This design was run with a modified .lib file in place of the original IHP SG13G2 PDK's. Gate delays, capacitances and power were changed (see the excerpt below), so these are not the results of the original IHP SG13G2. The PDK's .lef, .gds and wire RC files are unchanged.

===== src/rtl/hdlc_tx_loader_if.sv =====
// rtl/hdlc_tx_loader_if.sv - byte stream and HDLC register bus bundle for hdlc_tx_loader
interface hdlc_tx_loader_if;
    logic       s_valid;
    logic [7:0] s_data;
    logic       s_last;
    logic       s_ready;
    logic [2:0] Address;
    logic       WriteEnable;
    logic       ReadEnable;
    logic [7:0] DataIn;
    logic [7:0] DataOut;

    // loader side: consumes the byte stream, masters the register bus
    modport master (
        input  s_valid, s_data, s_last, DataOut,
        output s_ready, Address, WriteEnable, ReadEnable, DataIn
    );

    // environment side: byte source plus HDLC register file
    modport slave (
        output s_valid, s_data, s_last, DataOut,
        input  s_ready, Address, WriteEnable, ReadEnable, DataIn
    );
endinterface


===== src/rtl/hdlc_tx_loader.sv =====
// rtl/hdlc_tx_loader.sv - loads a frame into the HDLC Tx buffer, starts it and polls for completion
module hdlc_tx_loader #(
    parameter int MAX_BYTES = 126,
    parameter int POLL_GAP  = 4
) (
    input  logic             Clk,
    input  logic             Rst,
    hdlc_tx_loader_if.master bus,
    input  logic             abort_req,
    output logic             busy,
    output logic             frame_sent,
    output logic             frame_aborted,
    output logic             overflow_err,
    output logic [6:0]       byte_cnt
);
    typedef enum logic [2:0] {
        IDLE, LOAD, START, GAP, POLL, SAMPLE, ABORT, DRAIN
    } state_t;

    localparam int GapW = (POLL_GAP < 1) ? 1 : $clog2(POLL_GAP + 1);
    // The write issued on leaving START/ABORT occupies the first GAP cycle,
    // so those entries count one extra cycle; re-polls from SAMPLE do not.
    localparam logic [GapW-1:0] GapFirst  = GapW'(POLL_GAP);
    localparam logic [GapW-1:0] GapNext   = GapW'((POLL_GAP > 0) ? POLL_GAP - 1 : 0);
    localparam logic [6:0]      MaxCnt    = 7'(MAX_BYTES);
    localparam logic [2:0]      AddrSc    = 3'd0;
    localparam logic [2:0]      AddrBuff  = 3'd1;
    localparam logic [7:0]      CmdEnable = 8'h02;
    localparam logic [7:0]      CmdAbort  = 8'h04;

    state_t          state;
    logic [GapW-1:0] gapCnt;
    logic            take;

    assign take = bus.s_valid && bus.s_ready;

    // frame sequencer; every output is a register updated alongside the state
    always_ff @(posedge Clk or negedge Rst) begin
        if (!Rst) begin
            state            <= IDLE;
            gapCnt           <= '0;
            bus.s_ready      <= 1'b0;
            bus.Address      <= 3'd0;
            bus.WriteEnable  <= 1'b0;
            bus.ReadEnable   <= 1'b0;
            bus.DataIn       <= 8'd0;
            busy             <= 1'b0;
            frame_sent       <= 1'b0;
            frame_aborted    <= 1'b0;
            overflow_err     <= 1'b0;
            byte_cnt         <= 7'd0;
        end else begin
            bus.WriteEnable <= 1'b0;
            bus.ReadEnable  <= 1'b0;
            bus.Address     <= 3'd0;
            bus.DataIn      <= 8'd0;
            frame_sent      <= 1'b0;
            frame_aborted   <= 1'b0;
            case (state)
                IDLE: begin
                    bus.s_ready <= 1'b1;
                    if (take) begin
                        bus.WriteEnable <= 1'b1;
                        bus.Address     <= AddrBuff;
                        bus.DataIn      <= bus.s_data;
                        byte_cnt        <= 7'd1;
                        overflow_err    <= 1'b0;
                        busy            <= 1'b1;
                        if (bus.s_last) begin
                            state       <= START;
                            bus.s_ready <= 1'b0;
                        end else begin
                            state <= LOAD;
                        end
                    end
                end
                LOAD: begin
                    if (abort_req) begin
                        // a byte carrying s_last in the abort cycle already closes the frame
                        if (take && bus.s_last) begin
                            state <= IDLE;
                            busy  <= 1'b0;
                        end else begin
                            state <= DRAIN;
                        end
                    end else if (take) begin
                        if (byte_cnt == MaxCnt && !bus.s_last) begin
                            overflow_err <= 1'b1;
                            state        <= DRAIN;
                        end else begin
                            bus.WriteEnable <= 1'b1;
                            bus.Address     <= AddrBuff;
                            bus.DataIn      <= bus.s_data;
                            byte_cnt        <= byte_cnt + 7'd1;
                            if (bus.s_last) begin
                                state       <= START;
                                bus.s_ready <= 1'b0;
                            end
                        end
                    end
                end
                DRAIN: begin
                    if (take && bus.s_last) begin
                        state <= IDLE;
                        busy  <= 1'b0;
                    end
                end
                START: begin
                    if (abort_req) begin
                        state <= ABORT;
                    end else begin
                        bus.WriteEnable <= 1'b1;
                        bus.Address     <= AddrSc;
                        bus.DataIn      <= CmdEnable;
                        gapCnt          <= GapFirst;
                        state           <= GAP;
                    end
                end
                GAP: begin
                    if (abort_req) begin
                        state <= ABORT;
                    end else if (gapCnt == '0) begin
                        bus.ReadEnable <= 1'b1;
                        bus.Address    <= AddrSc;
                        state          <= POLL;
                    end else begin
                        gapCnt <= gapCnt - GapW'(1);
                    end
                end
                POLL: begin
                    state <= abort_req ? ABORT : SAMPLE;
                end
                SAMPLE: begin
                    if (abort_req) begin
                        state <= ABORT;
                    end else if (bus.DataOut[3]) begin
                        frame_aborted <= 1'b1;
                        busy          <= 1'b0;
                        bus.s_ready   <= 1'b1;
                        state         <= IDLE;
                    end else if (bus.DataOut[0]) begin
                        frame_sent  <= 1'b1;
                        busy        <= 1'b0;
                        bus.s_ready <= 1'b1;
                        state       <= IDLE;
                    end else if (POLL_GAP == 0) begin
                        bus.ReadEnable <= 1'b1;
                        bus.Address    <= AddrSc;
                        state          <= POLL;
                    end else begin
                        gapCnt <= GapNext;
                        state  <= GAP;
                    end
                end
                ABORT: begin
                    bus.WriteEnable <= 1'b1;
                    bus.Address     <= AddrSc;
                    bus.DataIn      <= CmdAbort;
                    gapCnt          <= GapFirst;
                    state           <= GAP;
                end
                default: state <= IDLE;
            endcase
        end
    end
endmodule


===== src/flat_wrapper.sv =====
// flat-port wrapper written by rule: the top's interface ports become plain ports
module hdlc_tx_loader_flat 
#(
    parameter int MAX_BYTES = 126,
    parameter int POLL_GAP  = 4
)
  (Clk, Rst, abort_req, busy, frame_sent, frame_aborted, overflow_err, byte_cnt, bus_s_valid, bus_s_data, bus_s_last, bus_DataOut, bus_s_ready, bus_Address, bus_WriteEnable, bus_ReadEnable, bus_DataIn);
  hdlc_tx_loader_if bus_i ();
  input  logic Clk;
  input  logic Rst;
  input  logic abort_req;
  output logic busy;
  output logic frame_sent;
  output logic frame_aborted;
  output logic overflow_err;
  output logic [6:0] byte_cnt;
  input wire logic [$bits(bus_i.s_valid)-1:0] bus_s_valid;
  input wire logic [$bits(bus_i.s_data)-1:0] bus_s_data;
  input wire logic [$bits(bus_i.s_last)-1:0] bus_s_last;
  input wire logic [$bits(bus_i.DataOut)-1:0] bus_DataOut;
  output wire logic [$bits(bus_i.s_ready)-1:0] bus_s_ready;
  output wire logic [$bits(bus_i.Address)-1:0] bus_Address;
  output wire logic [$bits(bus_i.WriteEnable)-1:0] bus_WriteEnable;
  output wire logic [$bits(bus_i.ReadEnable)-1:0] bus_ReadEnable;
  output wire logic [$bits(bus_i.DataIn)-1:0] bus_DataIn;
  assign bus_i.s_valid = bus_s_valid;
  assign bus_i.s_data = bus_s_data;
  assign bus_i.s_last = bus_s_last;
  assign bus_i.DataOut = bus_DataOut;
  assign bus_s_ready = bus_i.s_ready;
  assign bus_Address = bus_i.Address;
  assign bus_WriteEnable = bus_i.WriteEnable;
  assign bus_ReadEnable = bus_i.ReadEnable;
  assign bus_DataIn = bus_i.DataIn;
  hdlc_tx_loader #(.MAX_BYTES(MAX_BYTES), .POLL_GAP(POLL_GAP)) u_core (.Clk(Clk), .Rst(Rst), .bus(bus_i), .abort_req(abort_req), .busy(busy), .frame_sent(frame_sent), .frame_aborted(frame_aborted), .overflow_err(overflow_err), .byte_cnt(byte_cnt));
endmodule

===== config.mk =====
export PLATFORM = ihp-sg13g2
export DESIGN_NAME = hdlc_tx_loader_flat
export DESIGN_NICKNAME = d
export VERILOG_FILES = /design/src/rtl/hdlc_tx_loader_if.sv /design/src/rtl/hdlc_tx_loader.sv /design/src/flat_wrapper.sv
export SDC_FILE = /design/constraint.sdc
export NUM_CORES = 1
export LEC_CHECK = 0
export BUFFER_PORTS_ARGS = -buffer_cell sg13g2_buf_2
export CORE_ASPECT_RATIO = 0.8
export CORE_MARGIN = 22
export CORE_UTILIZATION = 53
export CTS_CLUSTER_SIZE = 7
export DETAILED_ROUTE_END_ITERATION = 7
export LIB_FILES = /design/modified/sg13g2_stdcell_typ_1p20V_25C.lib
export PLACE_DENSITY = 0.9
export RECOVER_POWER = 50
export SYNTH_ARGS = -nofsm -noshare
export SYNTH_HDL_FRONTEND = slang
export SYNTH_SLANG_ARGS = --single-unit

===== constraint.sdc =====
create_clock -name Clk -period 1.2 [get_ports Clk]
set_input_delay 0.12 -clock Clk [delete_from_list [all_inputs] [get_ports Clk]]
set_output_delay 0.12 -clock Clk [all_outputs]
set_load 0.01 [all_outputs]

===== ihp-sg13g2_excerpts/config.mk =====
# Some lines of ihp-sg13g2/config.mk
# The design's config.mk overrides what is set with ?=.
export DONT_USE_CELLS += \
sg13g2_lgcp_1 \
sg13g2_sighold \
sg13g2_slgcp_1 \
sg13g2_dfrbp_2
export IO_PLACER_V ?= Metal2
export IO_PLACER_H ?= Metal3
export MIN_ROUTING_LAYER    ?= Metal2
export MAX_ROUTING_LAYER    ?= Metal5

===== ihp-sg13g2_excerpts/tech.lef =====
# Some lines of ihp-sg13g2/lef/sg13g2_tech.lef
LAYER Metal2
  TYPE ROUTING ;
  DIRECTION VERTICAL ;
  PITCH 0.48 ;
  WIDTH 0.20 ;
END Metal2
LAYER Metal3
  TYPE ROUTING ;
  DIRECTION HORIZONTAL ;
  PITCH 0.42 ;
  WIDTH 0.20 ;
END Metal3
LAYER Metal4
  TYPE ROUTING ;
  DIRECTION VERTICAL ;
  PITCH 0.48 ;
  WIDTH 0.20 ;
END Metal4
LAYER Metal5
  TYPE ROUTING ;
  DIRECTION HORIZONTAL ;
  PITCH 0.42 ;
  WIDTH 0.20 ;
END Metal5
# Some lines of ihp-sg13g2/lef/sg13g2_stdcell.lef
SITE CoreSite
  CLASS CORE ;
  SIZE 0.48 BY 3.78 ;
END CoreSite

===== ihp-sg13g2_excerpts/setRC.tcl =====
# Some lines of ihp-sg13g2/setRC.tcl
# Resistance in kohm and capacitance in pF, per um of wire. Final timing uses extracted values instead.
set_layer_rc -layer Metal2 -resistance 2.53519E-03 -capacitance 1.69121E-04
set_layer_rc -layer Metal3 -resistance 1.54329E-03 -capacitance 1.82832E-04
set_layer_rc -layer Metal4 -resistance 6.31424E-04 -capacitance 1.66454E-04
set_layer_rc -layer Metal5 -resistance 6.84051E-04 -capacitance 8.57431E-05
set_wire_rc -signal -resistance 2.07259E-03 -capacitance 1.73072E-04
set_wire_rc -clock -resistance 2.48603E-03 -capacitance 1.44812E-04

===== ihp-sg13g2_excerpts/modified/cells.lib =====
/* Modified .lib (not the original IHP SG13G2 values) */
/* Excerpt of the modified library that the flow read. It holds, for a selection of cell families,
   the type with the most total area after synthesis. It also covers part of the worst setup path
   after synthesis. Some of that path's arcs have their delay table, with only the index points near
   the path's slews and loads. Of an arc's conditions, only those that set its delay on the path are
   kept. The other tables are samples, cut to their first index points. Other cells, attributes and
   tables are omitted. */
/* /design/modified/sg13g2_stdcell_typ_1p20V_25C.lib (modified) */
library (sg13g2_stdcell_typ_1p20V_25C) {
  delay_model : table_lookup;
  capacitive_load_unit (1,pf);
  leakage_power_unit : "1pW";
  time_unit : "1ns";
  voltage_unit : "1V";
  nom_voltage : 1.2;
  power_lut_template (POWER_7x7ds1) {
    variable_1 : input_transition_time;
    variable_2 : total_output_net_capacitance;
  }
  lu_table_template (TIMING_DELAY_7x7ds1) {
    variable_1 : input_net_transition;
    variable_2 : total_output_net_capacitance;
  }
  power_lut_template (passive_POWER_7x1ds1) {
    variable_1 : input_transition_time;
  }
  cell (sg13g2_a21oi_1) {
    area : 9.072;
    cell_leakage_power : 99.595;
    pin (Y) {
      direction : "output";
      function : "!((A1*A2)+B1)";
      internal_power () {
        related_pin : "B1";
        rise_power (POWER_7x7ds1) {
          index_1 ("0.0186, 0.0966, 0.174");
          index_2 ("0.001, 0.0234");
          values ( \
            "0.00321898, 0.00386123", \
            "0.00313366, 0.00350401", \
            "0.0033547, 0.00339413" \
          );
        }
      }
    }
    pin (A1) {
      direction : "input";
      capacitance : 0.00235086;
      rise_capacitance : 0.00232902;
      fall_capacitance : 0.0023727;
    }
    pin (A2) {
      direction : "input";
      capacitance : 0.0023786;
      rise_capacitance : 0.00241474;
      fall_capacitance : 0.00234246;
    }
    pin (B1) {
      direction : "input";
      capacitance : 0.00224507;
      rise_capacitance : 0.00230006;
      fall_capacitance : 0.00219008;
    }
  }
  cell (sg13g2_a21oi_2) {
    area : 14.5152;
    pin (Y) {
      direction : "output";
      function : "!((A1*A2)+B1)";
      timing () {
        related_pin : "A1";
        timing_sense : negative_unate;
        timing_type : combinational;
        cell_fall (TIMING_DELAY_7x7ds1) {
          index_1 ("0.174, 0.3294");
          index_2 ("0.001, 0.0468");
          values ( \
            "0.0782453, 0.206114", \
            "0.10083, 0.262741" \
          );
        }
      }
    }
    pin (A1) {
      direction : "input";
      capacitance : 0.00453417;
      rise_capacitance : 0.00449133;
      fall_capacitance : 0.00457701;
    }
    pin (A2) {
      direction : "input";
      capacitance : 0.00474262;
      rise_capacitance : 0.00481366;
      fall_capacitance : 0.00467158;
    }
    pin (B1) {
      direction : "input";
      capacitance : 0.00439929;
      rise_capacitance : 0.00450969;
      fall_capacitance : 0.00428888;
    }
  }
  cell (sg13g2_and2_1) {
    area : 9.072;
    cell_leakage_power : 165.132;
    pin (X) {
      direction : "output";
      function : "(A*B)";
      timing () {
        related_pin : "A";
        timing_sense : positive_unate;
        timing_type : combinational;
        cell_rise (TIMING_DELAY_7x7ds1) {
          index_1 ("0.0186, 0.0966");
          index_2 ("0.001, 0.0234, 0.039");
          values ( \
            "0.053038, 0.108066, 0.143028", \
            "0.0787898, 0.134596, 0.169498" \
          );
        }
      }
    }
    pin (A) {
      direction : "input";
      capacitance : 0.0022883;
      rise_capacitance : 0.00228993;
      fall_capacitance : 0.00228667;
    }
    pin (B) {
      direction : "input";
      capacitance : 0.00228251;
      rise_capacitance : 0.00233055;
      fall_capacitance : 0.00223447;
    }
  }
  cell (sg13g2_buf_8) {
    area : 23.5872;
    cell_leakage_power : 872.789;
    pin (X) {
      direction : "output";
      function : "A";
      timing () {
        related_pin : "A";
        timing_sense : positive_unate;
        timing_type : combinational;
        cell_rise (TIMING_DELAY_7x7ds1) {
          index_1 ("0.0186, 0.0966");
          index_2 ("0.001, 0.1872, 0.312");
          values ( \
            "0.0592226, 0.136434, 0.182933", \
            "0.0992992, 0.177757, 0.224098" \
          );
        }
      }
    }
    pin (A) {
      direction : "input";
      capacitance : 0.0087371;
      rise_capacitance : 0.00888303;
      fall_capacitance : 0.00859117;
    }
  }
  cell (sg13g2_dfrbpq_1) {
    area : 48.9888;
    cell_leakage_power : 530.937;
    pin (Q) {
      direction : "output";
      function : "IQ";
      timing () {
        related_pin : "CLK";
        timing_sense : non_unate;
        timing_type : rising_edge;
        cell_rise (TIMING_DELAY_7x7ds1) {
          index_1 ("0.0186, 0.0966");
          index_2 ("0.0234, 0.039");
          values ( \
            "0.17946, 0.214546", \
            "0.210359, 0.245539" \
          );
        }
      }
    }
    pin (CLK) {
      direction : "input";
      capacitance : 0.00216035;
      rise_capacitance : 0.00231609;
      fall_capacitance : 0.00197865;
      internal_power () {
        rise_power (passive_POWER_7x1ds1) {
          index_1 ("0.0186, 0.0966");
          values ( \
            "0.0129248, 0.0124728" \
          );
        }
      }
    }
    pin (D) {
      direction : "input";
      capacitance : 0.0011073;
      rise_capacitance : 0.00109943;
      fall_capacitance : 0.00111518;
    }
    pin (RESET_B) {
      direction : "input";
      capacitance : 0.00396759;
      rise_capacitance : 0.00397534;
      fall_capacitance : 0.00396114;
    }
    ff (IQ,IQN) {
      clear : "RESET_B'";
      clocked_on : "CLK";
      next_state : "D";
    }
  }
  cell (sg13g2_inv_1) {
    area : 5.4432;
    cell_leakage_power : 119.076;
    pin (Y) {
      direction : "output";
      function : "!(A)";
    }
    pin (A) {
      direction : "input";
      capacitance : 0.00243733;
      rise_capacitance : 0.00248132;
      fall_capacitance : 0.00239335;
    }
  }
  cell (sg13g2_inv_2) {
    area : 7.2576;
    pin (Y) {
      direction : "output";
      function : "!(A)";
      timing () {
        related_pin : "A";
        timing_sense : negative_unate;
        timing_type : combinational;
        cell_rise (TIMING_DELAY_7x7ds1) {
          index_1 ("0.0966, 0.174, 0.3294");
          index_2 ("0.001, 0.0468");
          values ( \
            "0.0232278, 0.087434", \
            "0.0285153, 0.110472", \
            "0.0348273, 0.14634" \
          );
        }
      }
    }
    pin (A) {
      direction : "input";
      capacitance : 0.00482365;
      rise_capacitance : 0.00490994;
      fall_capacitance : 0.00473735;
    }
  }
  cell (sg13g2_mux2_1) {
    area : 18.144;
    cell_leakage_power : 352.265;
    pin (X) {
      direction : "output";
      function : "(!S*A0)+(S*A1)";
      timing () {
        related_pin : "A1";
        timing_sense : positive_unate;
        timing_type : combinational;
        cell_fall (TIMING_DELAY_7x7ds1) {
          index_1 ("0.0186, 0.0966, 0.174");
          index_2 ("0.001, 0.0234, 0.039");
          values ( \
            "0.0824445, 0.146003, 0.177892", \
            "0.109374, 0.173771, 0.205827", \
            "0.129794, 0.195998, 0.228287" \
          );
        }
      }
    }
    pin (A0) {
      direction : "input";
      capacitance : 0.00228005;
      rise_capacitance : 0.00231487;
      fall_capacitance : 0.00224523;
    }
    pin (A1) {
      direction : "input";
      capacitance : 0.00236538;
      rise_capacitance : 0.00240006;
      fall_capacitance : 0.0023307;
    }
    pin (S) {
      direction : "input";
      capacitance : 0.00414125;
      rise_capacitance : 0.0041792;
      fall_capacitance : 0.0041033;
    }
  }
  cell (sg13g2_nand2_1) {
    area : 7.2576;
    pin (Y) {
      direction : "output";
      function : "!(A*B)";
      timing () {
        related_pin : "B";
        timing_sense : negative_unate;
        timing_type : combinational;
        cell_fall (TIMING_DELAY_7x7ds1) {
          index_1 ("0.0186, 0.0966");
          index_2 ("0.001, 0.0234");
          values ( \
            "0.0273475, 0.0999765", \
            "0.0465616, 0.128747" \
          );
        }
      }
    }
    pin (A) {
      direction : "input";
      capacitance : 0.00227988;
      rise_capacitance : 0.00231284;
      fall_capacitance : 0.00224693;
    }
    pin (B) {
      direction : "input";
      capacitance : 0.00235271;
      rise_capacitance : 0.00244586;
      fall_capacitance : 0.00225956;
    }
  }
  cell (sg13g2_nand3_1) {
    area : 9.072;
    cell_leakage_power : 122.931;
    pin (Y) {
      direction : "output";
      function : "!(A*B*C)";
    }
    pin (A) {
      direction : "input";
      capacitance : 0.00227502;
      rise_capacitance : 0.00230343;
      fall_capacitance : 0.0022466;
    }
    pin (B) {
      direction : "input";
      capacitance : 0.0023775;
      rise_capacitance : 0.00246078;
      fall_capacitance : 0.00229422;
    }
    pin (C) {
      direction : "input";
      capacitance : 0.00235354;
      rise_capacitance : 0.0024492;
      fall_capacitance : 0.00225789;
    }
  }
  cell (sg13g2_nor2_1) {
    area : 7.2576;
    cell_leakage_power : 71.3142;
    pin (Y) {
      direction : "output";
      function : "!(A+B)";
    }
    pin (A) {
      direction : "input";
      capacitance : 0.00297987;
      rise_capacitance : 0.00295194;
      fall_capacitance : 0.0030078;
    }
    pin (B) {
      direction : "input";
      capacitance : 0.00286068;
      rise_capacitance : 0.00293291;
      fall_capacitance : 0.00278843;
    }
  }
  cell (sg13g2_nor4_2) {
    area : 21.7728;
    pin (Y) {
      direction : "output";
      function : "!(A+B+C+D)";
      timing () {
        related_pin : "C";
        timing_sense : negative_unate;
        timing_type : combinational;
        cell_rise (TIMING_DELAY_7x7ds1) {
          index_1 ("0.0186, 0.0966, 0.174");
          index_2 ("0.001, 0.0468");
          values ( \
            "0.0942343, 0.377501", \
            "0.11862, 0.404408", \
            "0.135012, 0.429425" \
          );
        }
      }
    }
    pin (A) {
      direction : "input";
      capacitance : 0.0056437;
      rise_capacitance : 0.0055785;
      fall_capacitance : 0.00570889;
    }
    pin (B) {
      direction : "input";
      capacitance : 0.00560282;
      rise_capacitance : 0.00558581;
      fall_capacitance : 0.00561981;
    }
    pin (C) {
      direction : "input";
      capacitance : 0.00555862;
      rise_capacitance : 0.00558615;
      fall_capacitance : 0.00553109;
    }
    pin (D) {
      direction : "input";
      capacitance : 0.00542329;
      rise_capacitance : 0.00560431;
      fall_capacitance : 0.00524227;
    }
  }
  cell (sg13g2_o21ai_1) {
    area : 9.072;
    cell_leakage_power : 126.64;
    pin (Y) {
      direction : "output";
      function : "!((A1+A2)*B1)";
      timing () {
        related_pin : "B1";
        timing_sense : negative_unate;
        timing_type : combinational;
        when : "(!A1 * A2)";
        cell_fall (TIMING_DELAY_7x7ds1) {
          index_1 ("0.0186, 0.0966");
          index_2 ("0.001, 0.0234, 0.039");
          values ( \
            "0.0238154, 0.0978284, 0.147954", \
            "0.0400286, 0.128626, 0.179506" \
          );
        }
      }
      internal_power () {
        related_pin : "B1";
        rise_power (POWER_7x7ds1) {
          index_1 ("0.0186, 0.0966, 0.174");
          index_2 ("0.001, 0.0234");
          values ( \
            "0.00265826, 0.00346437", \
            "0.00241752, 0.00309389", \
            "0.00265026, 0.00286683" \
          );
        }
      }
    }
    pin (A1) {
      direction : "input";
      capacitance : 0.00310183;
      rise_capacitance : 0.00318705;
      fall_capacitance : 0.00301661;
    }
    pin (A2) {
      direction : "input";
      capacitance : 0.00307335;
      rise_capacitance : 0.00324534;
      fall_capacitance : 0.00290137;
    }
    pin (B1) {
      direction : "input";
      capacitance : 0.00295286;
      rise_capacitance : 0.00303565;
      fall_capacitance : 0.00287007;
    }
  }
  cell (sg13g2_or2_1) {
    area : 9.072;
    cell_leakage_power : 211.407;
    pin (X) {
      direction : "output";
      function : "(A+B)";
      timing () {
        related_pin : "A";
        timing_sense : positive_unate;
        timing_type : combinational;
        cell_rise (TIMING_DELAY_7x7ds1) {
          index_1 ("0.0186, 0.0966");
          index_2 ("0.001, 0.0234");
          values ( \
            "0.045657, 0.0990962", \
            "0.0757596, 0.129623" \
          );
        }
      }
    }
    pin (A) {
      direction : "input";
      capacitance : 0.00190094;
      rise_capacitance : 0.00189366;
      fall_capacitance : 0.00190821;
    }
    pin (B) {
      direction : "input";
      capacitance : 0.00176878;
      rise_capacitance : 0.0018087;
      fall_capacitance : 0.00172886;
    }
  }
  cell (sg13g2_tielo) {
    area : 7.2576;
    cell_leakage_power : 95.4492;
    pin (L_LO) {
      direction : "output";
      function : "0";
    }
  }
}

The following results are with the modified .lib, not the original.
# --- After elaboration in Yosys (flattened, before gate mapping) ---
# Cells that the tools add are included.
totals:
  register_bits: 31
  in_bits: 21
  out_inout_bits: 25
  elab_cells: 133
classes:
  addsub: 2
  n_eq_ne: 26
  mux: 77
  n_reduce_logical: 16
op_table:
  columns: ["operator", "n"]
  rows:
  - ["two-way mux 3 bit", 20]
  - ["two-way mux 1 bit", 36]
  - ["two-way mux 8 bit", 4]
  - ["case mux 8 bit (4 select lines)", 1]
  - ["two-way mux 7 bit", 4]
  - ["case mux 3 bit (8 select lines)", 1]
  - ["inequality test 2 bit, second input constant", 10]
  - ["AND reduction 5 bit", 4]
  - ["case mux 7 bit (2 select lines)", 1]
  - ["AND reduction 7 bit", 2]
  - ["equality test 3 bit, second input constant", 4]
  - ["case mux 3 bit (4 select lines)", 1]
  - ["two-way mux 2 bit", 4]
  - ["inequality test 2 x 1 -> 1 bit, second input constant", 4]
  - ["case mux 1 bit (4 select lines)", 2]
  - ["nonzero test 4 bit", 2]
  - ["adder 7 x 1 -> 7 bit, second input constant", 1]
  - ["equality test 7 bit, second input constant", 1]
  - ["equality test 3 x 2 -> 1 bit, second input constant", 2]
  - ["logical NOT 3 bit", 2]
  - ["inequality test 3 x 2 -> 1 bit, second input constant", 2]
  - ["case mux 3 bit (2 select lines)", 1]
  - ["inequality test 4 x 3 -> 1 bit, second input constant", 1]
  - ["equality test 3 x 1 -> 1 bit, second input constant", 1]
  - ["other kinds (8)", 10]

# --- Longest topological paths before layout ---
logic_depth:
  word_depth: 6
  mapped_depth: 8
  ltp_nobuf: 6

# --- Least setup slack after synthesis ---
# Ideal clock, no wire load.
synth_path:
  path_type: "flip-flop to flip-flop"
  from: "register u_core.bus.s_ready (netlist name)"
  to: "register u_core.byte_cnt[1]"
  setup_ns: 0.097
  t_arrival_ns: 0.816
  setup_slack_ns: 0.287
  stages_incl_launch_ff: 8
  path_cell_list: "dfrbpq_1 > nand2_1 > nor4_2 > a21oi_2 > inv_2 > buf_8 > o21ai_1 > mux2_1"
synth_between:
  elab_chain_len: 3
  word_cells_on_any_way: 4
  cone_classes: "eq/ne: 2; reduce/logical: 2"
synth_rtl:
  columns: ["element", "line", "text"]
  rows:
  - ["logical AND 1 bit (*)", "hdlc_tx_loader.sv:35", "assign take = bus.s_valid && bus.s_ready;"]
  - ["inequality test 2 x 1 -> 1 bit (no line)", null, null]
  - ["AND reduction 5 bit (no line) (*)", null, null]
  - ["end signal, assigned", "hdlc_tx_loader.sv:94", "byte_cnt <= byte_cnt + 7'd1;"]
  - ["end, declared", "hdlc_tx_loader.sv:14", "output logic [6:0] byte_cnt"]
# Every way passes the cells marked *; elsewhere a longest branch is shown, timed or not.
# A chain may end at the register's enable or synchronous reset.

# --- Worst setup path in the final report ---
layout_path:
  from: "register u_core.byte_cnt[1]"
  to: "register u_core.bus.DataIn[4] (netlist name)"
layout_between:
  elab_chain_len: 6
layout_rtl:
  columns: ["element", "line", "text"]
  rows:
  - ["equality test 7 bit", "hdlc_tx_loader.sv:87", "if (byte_cnt == MaxCnt && !bus.s_last) begin"]
  - ["logical AND 1 bit", "hdlc_tx_loader.sv:87", null]
  - ["two-way mux 8 bit", "hdlc_tx_loader.sv:87", null]
  - ["two-way mux 8 bit", "hdlc_tx_loader.sv:86", "end else if (take) begin"]
  - ["two-way mux 8 bit", "hdlc_tx_loader.sv:78", "if (abort_req) begin"]
  - ["case mux 8 bit (4 select lines)", "hdlc_tx_loader.sv:59", "case (state)"]
# Every way passes these cells.

# --- Use of the excerpt's cells after synthesis ---
synth_cells_by_type:
  columns: ["lib_cell", "n", "area_um2"]
  rows:
  - ["dfrbpq_1", 29, 1420.7]
  - ["o21ai_1", 20, 181.4]
  - ["a21oi_1", 12, 108.9]
  - ["nand3_1", 10, 90.7]
  - ["and2_1", 8, 72.6]
  - ["nand2_1", 10, 72.6]
  - ["buf_8", 3, 70.8]
  - ["inv_1", 12, 65.3]
  - ["nor2_1", 9, 65.3]
  - ["mux2_1", 3, 54.4]
  - ["or2_1", 4, 36.3]
  - ["nor4_2", 1, 21.8]
  - ["a21oi_2", 1, 14.5]
  - ["inv_2", 1, 7.3]
  - ["tielo", 1, 7.3]
  - ["other types (15)", 47, 493.4]
  - ["all cells", 171, 2783.1]

# --- Cell delays on the worst setup path before layout ---
# Ideal clock, no wire load.
synth_path_start:
  path_type: "flip-flop to flip-flop"
  launch_clock_arrival_ns: 0.0000
synth_arcs:
  columns: ["lib_cell", "arc", "edges", "input_slew_ns", "load_pF", "arc_delay_ns", "out_arrival_ns"]
  rows:
  - ["dfrbpq_1", "CLK -> Q", "rise -> rise", 0.0000, 0.0244, 0.1744, 0.1744]
  - ["nand2_1", "B -> Y", "rise -> fall", 0.0869, 0.0105, 0.0784, 0.2528]
  - ["nor4_2", "C -> Y", "fall -> rise", 0.0593, 0.0140, 0.1880, 0.4409]
  - ["a21oi_2", "A1 -> Y", "rise -> fall", 0.1856, 0.0213, 0.1378, 0.5787]
  - ["inv_2", "A -> Y", "fall -> rise", 0.1025, 0.0142, 0.0426, 0.6213]
  - ["buf_8", "A -> X", "rise -> rise", 0.0348, 0.0230, 0.0767, 0.6980]
  - ["o21ai_1", "B1 -> Y", "rise -> fall", 0.0273, 0.0023, 0.0301, 0.7281]
  - ["mux2_1", "A1 -> X", "fall -> fall", 0.0325, 0.0011, 0.0876, 0.8157]
synth_capture:
  t_arrival_ns: 0.8157
  required_time_ns: 1.1030
  setup_slack_ns: 0.2873

The following results are with the modified .lib, not the original.
==> impl_metrics.tcl <==
set metrics [dict create \
    outcome "complete, no violations" \
    finClkSkew_ps 5.069 \
    tapCellCount 0 \
    rows 16 \
    dr.pass1.iters 4 \
    crit_chain "nor2b_1, nand4_1, a21oi_2, inv_2, buf_1, and2_1" \
    wirelength_microns 5615 \
    syn_area_sq_um 2783 \
    drtAntennaViolNets 0 \
    hold_ws_ps 28.71 \
    drcViolationCount 0 \
    grt_overflow 0 \
    comb_power_share_pct 29.3 \
    portBuffers 37 \
    place_hpwl_microns 4389 \
    cts_tree "built" \
    grt_pass1_wl_microns 8870 \
    io_pins 46 \
    switchingPower_mw 0.8655 \
    path_max_fanout 7 \
    grt_pass1_vias 1412 \
    grt_max_degree 9 \
    path_buf_inv 2 \
    cts.sinks 29 \
    cp.arrival_ps 1170 \
    drive_gt1_share_pct 16.96 \
    setup.worst_path.start_class "flip-flop" \
    p_total_mw 3.855 \
    setup_tns_ps 0 \
    gp_congestion 0.5473 \
    ys_types 30 \
    maxCapViolCount 0 \
    fin_nets 250 \
    rsz0062_at_grt "no" \
    cp_top_family "simple AND/OR/NAND/NOR gates" \
    cp-end-kind "flip-flop" \
    grt_usage_pct 5.899 \
    switching_share_pct 22.45 \
    syn_avg_cell_area_sq_um 16.28 \
    p_int_mw 2.989 \
    cts_resized 0 \
    die_width_microns 125.0 \
    required_ps 1340 \
    setup_viol 0 \
    period_minus_slack_ps 1039 \
    cts_buffers 9 \
    drt-initial-drc-count 96 \
    critPathSlowestCell "a21oi_2" \
    slew_viol_final 0 \
    power_density_nw_per_um2 1165 \
    cpPeakStageDelay_ps 200 \
    vias 1419 \
    layout.cells.most_common_list "29 x buf_1, 29 x dfrbpq_1, 25 x buf_2" \
    drv_fanout 0 \
    max_freq_mhz 962.8 \
    seqPwrFrac_pct 53.9 \
    h-tree-depth 3 \
    area_growth_pct 18.90 \
    slew_headroom_pct 90.73 \
    hp-class "in2reg" \
    routedWlPerCell_microns 24.41 \
    fin_util_pct 67.86 \
    min_path_cells 2 \
    reg2regPathDepth 6 \
    die_height_microns 108.8 \
    drt-vias-per-instance 6.170 \
    synth-warning-count 1 \
    crit_cells 6 \
    period_share_pct 86.56 \
    worstSetupPathType "reg2reg" \
    diodes 0 \
    antenna_found_initial 0 \
    coreArea_sq_um 4877 \
    clk_pin_slew_ps 30 \
    fillCellCount 232 \
    synth_seq_cells 29 \
    power_leakage_nw 174.9 \
    synthCells 171 \
    worst_pin_slew_ps 232.4 \
    yosysSeqAreaShare_pct 51.05 \
    vdd_ir_drop_max_v 0.01011 \
    timing.final.hold_violations 0 \
    root_buffer "buf_4" \
    clockBufferDepth 2 \
    dieArea_sq_um 13600 \
    ys.flop_type "dfrbpq_1" \
    initial_core_util_pct 57.07 \
    pwr-share-clk_pct 16.8 \
    clk_latency_ps 230 \
]
metrics by stage:
step           area [sq um]  worst slack [ps]  std cells
2_1_floorplan          2791             287.3        172
3_3_place_gp           3114             203.8        214
3_5_place_dp           3114             183.7        214
4_1_cts                3266             178.0        226
5_1_grt                3309             50.71        230
6_report               3309             161.3        230
kinds of logic (layout without fill, tap and decap cells):
kind of cell | after synthesis | in the layout | synth area share (%)
buf+inv | 22 | 80 | 6.715
mux | 3 | 3 | 1.956
flops | 29 | 29 | 51.05
compound gates | 39 | 39 | 13.49
other cells | 1 | 2 | 0.2608
simple gates | 77 | 77 | 26.53
worst register-to-register path, stage by stage, from the launching register on:
cell and delay [ps]:
dfrbpq_1 180, nor2b_1 130, nand4_1 160, a21oi_2 200
inv_2 80, buf_1 120, and2_1 70
power groups by stage:
| stage | logic (mW) | clock network (mW) | registers (mW) |
|---|---|---|---|
| after floorplan | 0.843 | 0 | 2.09 |
| final | 1.13 | 0.647 | 2.08 |
| after global placement | 1.10 | 0 | 2.09 |
| after global routing | 1.24 | 0.704 | 2.10 |
| after detailed placement | 1.13 | 0 | 2.10 |
| after CTS | 1.13 | 0.661 | 2.08 |
state kept, by name, summed over array words and instances (netlist names), 3 cells and up:
signal and count:
u_core.bus.DataIn 8, u_core.byte_cnt 7, u_core.gapCnt 3, u_core.state 3
path summary, 6_finish.rpt:
kind	slack, ps	endpoint	from
max in group asynchronous	720	u_core.byte_cnt[3]	Rst
min	30	u_core.bus.DataIn[6]	bus_s_data[6]
min in group asynchronous	210	u_core.busy	Rst
max	160	u_core.bus.DataIn[4]	u_core.byte_cnt[1]
max reg2reg	160	u_core.bus.DataIn[4]	u_core.byte_cnt[1]
min reg2reg	230	u_core.gapCnt[2]	u_core.gapCnt[2]
cell usage after synthesis (2+ instances only):
library cell / n / share of area (%)
and3_1: 3 / 1.4
dfrbpq_1: 29 / 51
nand2_1: 10 / 2.6
nor2b_1: 7 / 2.3
buf_8: 3 / 2.5
nor2_1: 9 / 2.3
nand2b_1: 4 / 1.3
o21ai_1: 20 / 6.5
nor3_1: 3 / 0.98
mux2_1: 3 / 2.0
and2_1: 8 / 2.6
or2_1: 4 / 1.3
and4_1: 2 / 1.0
nor4_1: 5 / 2.0
a21oi_1: 12 / 3.9
nand3_1: 10 / 3.3
buf_1: 6 / 1.6
a22oi_1: 4 / 1.6
nand4_1: 7 / 2.7
inv_1: 12 / 2.3
layout make-up:
class / instances / area [sq um] / share of cell area, %
Sequential cell: 29 / 1421 / 42.93
Multi-Input combinational cell: 119 / 1168 / 35.31
Timing Repair Buffer: 55 / 480.8 / 14.53
Clock buffer: 12 / 152.4 / 4.605
Inverter: 13 / 72.58 / 2.193
Tie cell: 2 / 14.52 / 0.4386
layer usage:
layer	vias up	routed length (microns)	global-route usage (%)
Metal1	736	-	-
Metal2	654	2656	13.41
Metal3	29	2839	10.48
Metal4	0	118	0
Metal5	-	0	0
what timing repair did:
item                                   4_1_cts  5_1_grt
endpoints found under the hold margin        0        4
setup buffers                                0        0
hold buffers                                 0        4
No activity file was read; power rests on OpenSTA's default activity.
